**config.mk**
```make
export PLATFORM = ihp-sg13g2
export DESIGN_NAME = imem_loader
export DESIGN_NICKNAME = d
export VERILOG_FILES = /design/src/rtl/imem_loader_pkg.sv /design/src/rtl/imem_loader.sv
export SDC_FILE = /design/constraint.sdc
export NUM_CORES = 1
export LEC_CHECK = 0
export ABC_AREA = 1
export BUFFER_PORTS_ARGS = -buffer_cell sg13g2_buf_2
export CAP_MARGIN = 20
export CORE_MARGIN = 20
export CORE_UTILIZATION = 40
export CTS_CLUSTER_SIZE = 8
export DETAILED_ROUTE_END_ITERATION = 10
export PLACE_DENSITY_LB_ADDON = 0.2
export SLEW_MARGIN = 20
export SYNTH_ARGS = -nofsm -noshare
export SYNTH_HDL_FRONTEND = slang
export SYNTH_SLANG_ARGS = --single-unit
export TNS_END_PERCENT = 50
```
**constraint.sdc**
```tcl
create_clock -name clk -period 1.4 [get_ports clk]
set_input_delay 0.14 -clock clk [delete_from_list [all_inputs] [get_ports clk]]
set_output_delay 0.14 -clock clk [all_outputs]
set_load 0.005 [all_outputs]
```
**src/rtl/imem_loader_pkg.sv**
```systemverilog
// Shared processor definitions for the instruction-memory loader: FSM state
// encoding and instruction field layout.
package imem_loader_pkg;

  typedef enum logic [2:0] {
    ST_IDLE = 3'd0,
    ST_LEN  = 3'd1,
    ST_LOAD = 3'd2,
    ST_CSUM = 3'd3,
    ST_DONE = 3'd4,
    ST_ERR  = 3'd5
  } state_t;

  // Instruction byte layout: opcode[7:5], rs[4], rt/rd[3], imm[2:0]
  localparam int OPC_MSB = 7;
  localparam int OPC_LSB = 5;
  localparam int RS_BIT  = 4;
  localparam int RD_BIT  = 3;
  localparam int IMM_MSB = 2;
  localparam int IMM_LSB = 0;

  // Reassembles an instruction byte from its fields; the loader stores bytes
  // verbatim, so this is the identity over the shared field layout.
  function automatic logic [7:0] instr_fields(input logic [7:0] b);
    return {b[OPC_MSB:OPC_LSB], b[RS_BIT], b[RD_BIT], b[IMM_MSB:IMM_LSB]};
  endfunction

endpackage

```
**src/rtl/imem_loader.sv**
```systemverilog
// Streams a length-prefixed, optionally checksummed program into instruction
// memory while holding the processor in reset.
//
// state | meaning
// IDLE  | waiting for start after reset
// LEN   | expecting the length byte
// LOAD  | writing program bytes to imem
// CSUM  | expecting the trailing XOR checksum
// DONE  | load succeeded, processor released
// ERR   | bad length or checksum, processor held
module imem_loader
  import imem_loader_pkg::*;
#(
  parameter int MAX_LEN     = 255,
  parameter bit CHECKSUM_EN = 1'b1
) (
  input  logic       clk,
  input  logic       reset,
  input  logic       start,
  input  logic       in_valid,
  input  logic [7:0] in_data,
  output logic       in_ready,
  output logic       imem_we,
  output logic [7:0] imem_addr,
  output logic [7:0] imem_wdata,
  output logic       cpu_hold,
  output logic       busy,
  output logic       done,
  output logic       err,
  output logic [7:0] load_count
);

  state_t     state, next_state;
  logic [7:0] len;
  logic [7:0] csum;
  logic       accept;
  logic       len_bad;
  logic       last_byte;
  logic       restart;

  assign accept    = in_valid & in_ready;
  assign len_bad   = (in_data == 8'd0) || (int'(in_data) > MAX_LEN);
  assign last_byte = ((load_count + 8'd1) == len);
  assign restart   = start && (state inside {ST_IDLE, ST_DONE, ST_ERR});

  always_comb begin
    next_state = state;
    case (state)
      ST_IDLE, ST_DONE, ST_ERR: if (start) next_state = ST_LEN;
      ST_LEN:  if (accept) next_state = len_bad ? ST_ERR : ST_LOAD;
      ST_LOAD: if (accept && last_byte) next_state = CHECKSUM_EN ? ST_CSUM : ST_DONE;
      ST_CSUM: if (accept) next_state = (in_data == csum) ? ST_DONE : ST_ERR;
      default: next_state = ST_IDLE;
    endcase
  end

  always_ff @(posedge clk or negedge reset) begin
    if (!reset) begin
      state    <= ST_IDLE;
      in_ready <= 1'b0;
    end else begin
      state    <= next_state;
      in_ready <= next_state inside {ST_LEN, ST_LOAD, ST_CSUM};
    end
  end

  // Address and data only move on a write, so they stay stable between pulses.
  always_ff @(posedge clk or negedge reset) begin
    if (!reset) begin
      imem_we    <= 1'b0;
      imem_addr  <= 8'd0;
      imem_wdata <= 8'd0;
      load_count <= 8'd0;
      csum       <= 8'd0;
      len        <= 8'd0;
    end else begin
      imem_we <= 1'b0;
      if (restart) begin
        load_count <= 8'd0;
        csum       <= 8'd0;
      end
      if (state == ST_LEN && accept) begin
        len <= in_data;
      end
      if (state == ST_LOAD && accept) begin
        imem_we    <= 1'b1;
        imem_addr  <= load_count;
        imem_wdata <= instr_fields(in_data);
        load_count <= load_count + 8'd1;
        csum       <= csum ^ in_data;
      end
    end
  end

  assign busy     = state inside {ST_LEN, ST_LOAD, ST_CSUM};
  assign done     = (state == ST_DONE);
  assign err      = (state == ST_ERR);
  assign cpu_hold = (state != ST_DONE);

endmodule

```
-- Word-level counts from Yosys, hierarchy flattened
Cells that the tools add are included.
Widths: inputs -> output; s select.
- add/sub/neg operators: 1
- reduce and logical (&&, ||, !) cells: 11
- muxes and demuxes: 11
- equal/unequal tests: 11
- multipliers: 0
- order comparisons: 0
- div/mod/pow operators: 0
- shift-type cells: 0
- bitwise gates (word level): 2
- operator list (operator ; count):
    $mux 8 ; 3
    $eq 8x8->1 ; 2
    $mux 3 ; 5
    $eq 3x2->1 const B ; 4
    $pmux 3 s4 ; 1
    $reduce_bool 3->1 ; 3
    $add 8x1->8 const B ; 1
    $logic_not 8->1 ; 1
    $xor 8x8->8 ; 1
    $eq 3x1->1 const B ; 2
    $eq 3x3->1 const B ; 2
    $logic_and 1x1->1 ; 4
    $logic_not 3->1 ; 1
    $ne 3x3->1 const B ; 1
    $reduce_or 3->1 ; 1
    $mux 1 ; 2
    $reduce_bool 2->1 ; 1
    $and 1x1->1 ; 1
- input bits: 12
- memories: 0
- bits in writable memories: 0
- output and inout port bits: 30
- ROM bits: 0
- bits in latches: 0
- flip-flop bits (word level): 45

-- Longest topological paths before layout
Gate-level depths: netlist (run 1).
- depth in word-level cells: 7
- mapped depth: 15
- gate-level depth less buffers: 15

-- Least setup slack after synthesis (run 1)
No wires, ideal clock.
- kind: register -> register
- start: reg load_count[0]
- end: reg in_ready
- cell stages (with the launch flop): 10
- slack: 244 ps
- data arrival time: 1037 ps
- cell sequence: dfrbpq_1 nand2_2 nor3_2 nand4_1 xnor2_1 xor2_1 nand2_2 nand2_2 nand2_2 nand2_2
- word-level cells in the longest chain between the ends: 7
- elaborated cells between the ends (all ways): 9
- classes of those cells: add/sub: 1; eq/ne: 4; mux: 2; reduce/logical: 2
- ends and longest elaborated chain (element ; line ; source):
    from (decl) ; imem_loader.sv:30 ; output logic [7:0] load_count
    from (signal assigned) ; imem_loader.sv:89 ; load_count <= load_count + 8'd1;
    $add 8x1->8 * ; imem_loader.sv:43 ; assign last_byte = ((load_count + 8'd1) == len);
    $eq 8x8->1 * ; imem_loader.sv:43 ;
    $logic_and 1x1->1 * ; imem_loader.sv:51 ; ST_LOAD: if (accept && last_byte) next_state = CHECKSUM_EN ? ST_CSUM : ST_DONE;
    $mux 3 * ; imem_loader.sv:51 ;
    $pmux 3 s4 * ; imem_loader.sv:48 ; case (state)
    net next_state[0] ; imem_loader.sv:33 ; state_t state, next_state;
    $eq 3x1->1 / $eq 3x2->1 (equally long branches) ; imem_loader.sv:63 ; in_ready <= next_state inside {ST_LEN, ST_LOAD, ST_CSUM};
    $reduce_bool 3->1 * ; imem_loader.sv:63 ;
    to (signal assigned) ; imem_loader.sv:63 ;
    to (decl) ; imem_loader.sv:22 ; output logic in_ready,
Mark *: on every way through the listed nets, which the timed path passes. The rest lies on a longest branch.
A chain may end at the register's enable or synchronous reset.

-- Final worst setup path (run 1)
- start: reg load_count[2]
- end: reg in_ready
Same word-level chain as after synthesis.

==> flow_summary.json, run 1 <==
{
  "cts_inserted_buffers": 9,
  "io_pins": 42,
  "finalNetCount": 331,
  "finalWirelength_mm": 7.17,
  "grt_first_pass_wirelength_mm": 11.2,
  "chipWidth_um": 139,
  "totalNegativeSetupSlack_ns": 0,
  "drv_fanout": 0,
  "synth_area_mm2": 0.00395,
  "yosys_warnings": 1,
  "placement.io_buffers": 41,
  "post_cts_clock_slew_at_the_launch_and_capture_registers_of_the_worst_setup_and_hold_paths_ns": 0.05,
  "post_drt_wl_per_cell_um": 22.4,
  "worst_slew_pin_slew_ns": 0.240,
  "final_hold_violation_count": 0,
  "num_antenna_cells": 0,
  "path_class": "register to register",
  "report.final.slew_viol_count": 0,
  "syn_nets": 266,
  "layout.cells.non_filler": 320,
  "hold_path_class": "input pin to register",
  "max-slew-margin-rel_pct": 90.4,
  "drt.antenna.violating_nets": 0,
  "h-tree-depth": 3,
  "grt_start_max_net_pins": 9,
  "synthesis.instances": 254,
  "placement_rows": 25,
  "drcViolationCount": 0,
  "groute.usage.overall_pct": 5.25,
  "critPathRequiredTime_ns": 1.52,
  "tritoncts": "done",
  "timing.final.crit_share_pct": 91.9,
  "cp_num_buf_inv": 1,
  "fmax_ghz": 0.777,
  "tritoncts_num_sinks": 45,
  "grt_pass1_vias": 1863,
  "ff2ff_setup_slack_ns": 0.11,
  "p_leak_nw": 312,
  "syn_to_final_growth_pct": 15.5,
  "gp_congestion": 0.495,
  "path_common_cell": "sg13g2_nand2_2",
  "place_hpwl_mm": 5.71,
  "startpoint_type": "register",
  "cts_resized": 0,
  "worst_setup_path_end_kind": "register",
  "antenna_found_initial": 0,
  "avgSynthCellArea_um2": 15.6,
  "skew_ns": 0.00363,
  "cp_cell_sequence": "inv_1 -> nor3_2 -> nand4_1 -> xnor2_1 -> xor2_1 -> nand2_2 -> nand2_2 -> nand2_2 -> nand2_2",
  "setup_viol": 0,
  "crit_fanout": 5,
  "viasPerCell": 5.56,
  "drt_first_pass_iters": 4,
  "worst_path_largest_cell_delay_ns": 0.23,
  "max_cap_violations": 0,
  "rsz0062_at_grt": "no",
  "coreArea_mm2": 0.00934,
  "globalRoute.totalOverflow": 0,
  "max-vdd-ir-drop_v": 0.00441,
  "crit_family": "simple AND/OR/NAND/NOR gates",
  "die_area_mm2": 0.0194,
  "max-clock-path-buffers": 2,
  "initial_core_util_pct": 42.3,
  "num_vias": 1779,
  "ys_ff_latch": 45,
  "total_power_mw": 4.12,
  "layout-drive-gt1-share_pct": 20.9,
  "post-route-min-period_ns": 1.29,
  "share_of_the_yosys_chip_area_belonging_to_registers_pct": 55.8,
  "dr.first_iter.drc_count": 61,
  "clock_latency_of_the_later_clocked_register_in_the_worst_skew_pair_ns": 0.23,
  "clock_tree.root_cell": "sg13g2_buf_4",
  "crit_path_top_delay_cell": "sg13g2_dfrbpq_1",
  "run_status": "complete, no violations",
  "die_height_um": 139,
  "timing.critical_path.arrival_ns": 1.41,
  "postCtsSetupRepairBufs": 0,
  "hold_buf_cts": 0,
  "synth_cell_types": 24,
  "cellPowerDensity_mw_per_mm2": 903,
  "placed_cells_incl_taps": 308,
  "tapCellCount": 0
}
## state kept, by name, indices dropped and copies added (netlist names)
signal      count
imem_wdata      8
state           3
imem_addr       8
csum            8
len             8
load_count      8
in_ready        1
imem_we         1
## logic make-up after synthesis
family / Yosys count / share of synthesized area, %
and+or+nand+nor: 109 / 22.6
DFF: 45 / 55.8
AOI/OAI and AO/OA: 44 / 10.6
buffers and inverters: 44 / 6.57
xor gates and xnor gates: 12 / 4.41
## placed cells by master (no fill, tap or decap)
cell,count
sg13g2_nand2_1,70
sg13g2_dfrbpq_1,44
sg13g2_buf_2,44
sg13g2_inv_1,40
sg13g2_o21ai_1,38
sg13g2_buf_1,16
sg13g2_nor2_1,10
sg13g2_xor2_1,10
sg13g2_nand3_1,9
sg13g2_buf_4,9
sg13g2_nand2_2,7
sg13g2_nor4_1,3
sg13g2_nor3_2,2
sg13g2_a22oi_1,2
sg13g2_nand4_1,2
sg13g2_nand3b_1,2
sg13g2_nor2b_2,2
sg13g2_xnor2_1,2
sg13g2_inv_2,1
sg13g2_a221oi_1,1
sg13g2_nand2b_1,1
sg13g2_nor3_1,1
sg13g2_a21oi_2,1
sg13g2_a21oi_1,1
sg13g2_a21o_1,1
sg13g2_dfrbpq_2,1
## worst min-delay path, stage by stage
cell	delay [ns]
sg13g2_buf_2	0.07
sg13g2_inv_1	0.05
sg13g2_o21ai_1	0.06
## synthesized netlist by cell type
cell type / n / area, um^2
sg13g2_dfrbpq_1: 45 / 2200
sg13g2_a21oi_1: 1 / 9.07
sg13g2_inv_1: 37 / 201
sg13g2_a22oi_1: 2 / 21.7
sg13g2_nor2_1: 10 / 72.6
sg13g2_xnor2_1: 2 / 29.0
sg13g2_a21o_1: 1 / 12.7
sg13g2_nand2_1: 70 / 508
sg13g2_buf_1: 5 / 36.3
sg13g2_nand2_2: 7 / 76.2
sg13g2_nand3_1: 9 / 81.6
sg13g2_nand4_1: 2 / 21.8
sg13g2_nor3_1: 1 / 9.07
sg13g2_nand2b_1: 1 / 9.07
sg13g2_nor3_2: 2 / 32.7
sg13g2_a21oi_2: 1 / 14.5
sg13g2_buf_4: 1 / 14.5
sg13g2_inv_2: 1 / 7.26
sg13g2_nor2b_2: 2 / 25.4
sg13g2_a221oi_1: 1 / 14.5
sg13g2_nor4_1: 3 / 32.7
sg13g2_nand3b_1: 2 / 25.4
sg13g2_xor2_1: 10 / 145
sg13g2_o21ai_1: 38 / 345
## layout make-up
cell class              instances  area (um^2)
clock buffers                   9          131
clock inverters                 3         16.3
fillers                       586         4780
inverters                      38          209
multi-input cells             165         1490
flip-flops and latches         45         2210
repair buffers                 60          515
## metal layers
metal	GRT usage (%)	vias to the layer above	wire, um
Metal1	-	974	-
Metal3	8.93	14	3350
Metal4	0	0	40
Metal2	12.5	791	3780
Metal5	0	-	0
## path summary, 6_finish.rpt
kind | from | to | cells past startpoint
setup reg to reg | load_count[2] | in_ready | 9
min in group asynchronous | reset | csum[7] | 1
hold reg to reg | imem_addr[3] | imem_addr[3] | 2
setup / recovery | load_count[2] | in_ready | 9
max in group asynchronous | reset | len[5] | 3
hold / removal | in_data[4] | len[4] | 3
## per-stage QoR
| stage | hold slack [ns] | util, % | cell area, um^2 | setup slack [ns] |
|---|---|---|---|---|
| floorplan | 0.237 | - | 3950 | 0.244 |
| global placement | 0.276 | 47.2 | 4410 | 0.145 |
| detailed placement | 0.280 | 47.2 | 4410 | 0.134 |
| CTS | 0.117 | 48.8 | 4560 | 0.115 |
| global route | 0.118 | 48.8 | 4560 | 0.00957 |
| finish | 0.125 | 48.8 | 4560 | 0.113 |
## report_power, final
| part | switching [mW] | total, mW | internal, mW |
|---|---|---|---|
| combinational | 0.586 | 1.05 | 0.467 |
| clock | 0.288 | 0.531 | 0.243 |
| sequential | 0.183 | 2.54 | 2.35 |
| total | 1.06 | 4.12 | 3.06 |
Note: power is estimated with default switching activity, not from simulation.
==> inputs of run 2 (changes only) <==
GPL_ROUTABILITY_DRIVEN = 0   (was unset)
clock period = 1.3 ns   (was 1.4 ns; I/O delays follow)
==> run 2 against run 1 <==
Clock-buffer cell count is the same. Worst hold slack lost 0.018 ns. Sequential share of layout area shrank 0.99 points. Critical path depth grew 1. Sequential power grew 7%. Utilization grew 1.1 points.
==> flow_summary.json, run 2 (synthesis gave the netlist of run 1 again) <==
{
  "initial_core_util_pct": 42.3,
  "max-clock-path-buffers": 2,
  "finalWirelength_mm": 7.12,
  "post_cts_clock_slew_at_the_launch_and_capture_registers_of_the_worst_setup_and_hold_paths_ns": 0.05,
  "grt_first_pass_wirelength_mm": 11.5,
  "timing.rr.end": "in_ready",
  "hold_slack_ns": 0.107,
  "coreArea_mm2": 0.00934,
  "place_hpwl_mm": 5.70,
  "metal2Wirelength_mm": 3.69,
  "p_leak_nw": 309,
  "dr.first_iter.drc_count": 71,
  "placement_rows": 25,
  "fmax_ghz": 0.818,
  "total_power_mw": 4.49,
  "post_drt_wl_per_cell_um": 21.7,
  "setup_viol": 0,
  "die_area_mm2": 0.0194,
  "ff2ff_setup_slack_ns": 0.08,
  "grt_start_max_net_pins": 9,
  "clock_tree.root_cell": "sg13g2_buf_4",
  "drt_first_pass_iters": 4,
  "final_common_cell": "sg13g2_nand2_1",
  "final_hold_violation_count": 0,
  "tritoncts_num_sinks": 45,
  "detailed_place.area_mm2": 0.00442,
  "io_pins": 42,
  "finalNetCount": 339,
  "antenna_found_initial": 0,
  "drv_fanout": 0,
  "max_cap_violations": 0,
  "run_status": "complete, no violations",
  "viasPerCell": 5.44,
  "h-tree-depth": 3,
  "post-route-min-period_ns": 1.22,
  "groute.usage.overall_pct": 5.28,
  "grt_pass1_vias": 1943,
  "clock_latency_of_the_later_clocked_register_in_the_worst_skew_pair_ns": 0.23,
  "die_height_um": 139,
  "num_vias": 1785,
  "hold_path_class": "input pin to register",
  "layout-drive-gt1-share_pct": 25.9,
  "drt.antenna.violating_nets": 0,
  "ff_latch_area_mm2": 0.00221,
  "rsz0062_at_grt": "yes",
  "placed_cells_incl_taps": 308,
  "worst_slew_pin_slew_ns": 0.237,
  "max-vdd-ir-drop_v": 0.0108,
  "final_util_pct": 49.9,
  "max-slew-margin-rel_pct": 90.5,
  "timing.final.crit_share_pct": 94.0,
  "timing.critical_path.arrival_ns": 1.33,
  "worst_setup_path_end_kind": "register",
  "num_antenna_cells": 0,
  "hp-start": "in_data[0]",
  "worstHoldPathCells": 3,
  "ff2ff_path_depth": 10,
  "worstHoldEndpoint": "len[0]",
  "cellPowerDensity_mw_per_mm2": 963,
  "chipWidth_um": 139,
  "placement.io_buffers": 41,
  "totalNegativeSetupSlack_ns": 0,
  "cts_inserted_buffers": 9,
  "globalRoute.totalOverflow": 0,
  "tritoncts": "done",
  "drcViolationCount": 0,
  "fillerInstances": 567,
  "startpoint_type": "register",
  "metal3WireLength_mm": 3.39,
  "layout.cell_area.non_filler_mm2": 0.00467,
  "skew_ns": 0.00743,
  "tapCellCount": 0,
  "layout.cells.non_filler": 328,
  "critPathRequiredTime_ns": 1.41,
  "multiInputGateArea_mm2": 0.00151,
  "layout_common_cells": "sg13g2_nand2_1, sg13g2_buf_2, sg13g2_dfrbpq_1",
  "hold_buf_cts": 0,
  "place_worst_setup_slack_ns": 0.0425,
  "path_class": "register to register",
  "syn_to_final_growth_pct": 18.1,
  "worstReg2RegStart": "load_count[1]",
  "crit_fanout": 4,
  "worst_slack_ns": 0.0781,
  "dr_wl_metal4_um": 31,
  "report.final.slew_viol_count": 0
}
==> run 2: timing repair <==
item,CTS,global route
setup endpoints to repair,0,3
setup buffers,0,8
resized for setup,0,13
endpoints found under the hold margin,0,0
==> run 2: final cells by class <==
cell class / instances / share of cell area, %
inverters: 38 / 4.51
flip-flops and latches: 45 / 47.4
multi-input cells: 165 / 32.4
repair buffers: 68 / 12.6
clock buffers: 9 / 2.80
clock inverters: 3 / 0.350
==> run 2: worst max path at each step <==
stage,startpoint,to,slack (ns),cells past startpoint
floorplan,load_count[0],in_ready,0.14,9
CTS,load_count[2],in_ready,0.02,9
detailed placement,load_count[2],in_ready,0.04,9
global route,load_count[1],in_ready,-0.01,10
global placement,load_count[0],in_ready,0.07,13
finish,load_count[1],in_ready,0.08,10
==> run 2: worst max-delay path: stages (launching register included) <==
cell and delay, ns:
sg13g2_dfrbpq_2 0.21, sg13g2_nand2_2 0.07, sg13g2_nor3_2 0.15, sg13g2_nand4_1 0.12
sg13g2_buf_2 0.12, sg13g2_xnor2_1 0.12, sg13g2_xor2_1 0.15, sg13g2_nand2_2 0.06
sg13g2_nand2_2 0.04, sg13g2_nand2_2 0.04, sg13g2_nand2_2 0.03
==> run 2: power by group <==
group	total [mW]	internal [mW]	switching, mW
clock	0.576	0.262	0.314
sequential	2.73	2.54	0.192
combinational	1.19	0.536	0.651
==> run 2: routing by layer <==
| metal | GRT usage, % | part of all wire [%] | vias to the layer above |
|---|---|---|---|
| Metal5 | 0 | 0 | - |
| Metal4 | 0 | 0.44 | 0 |
| Metal3 | 8.80 | 48 | 12 |
| Metal2 | 12.8 | 52 | 785 |
| Metal1 | - | - | 988 |
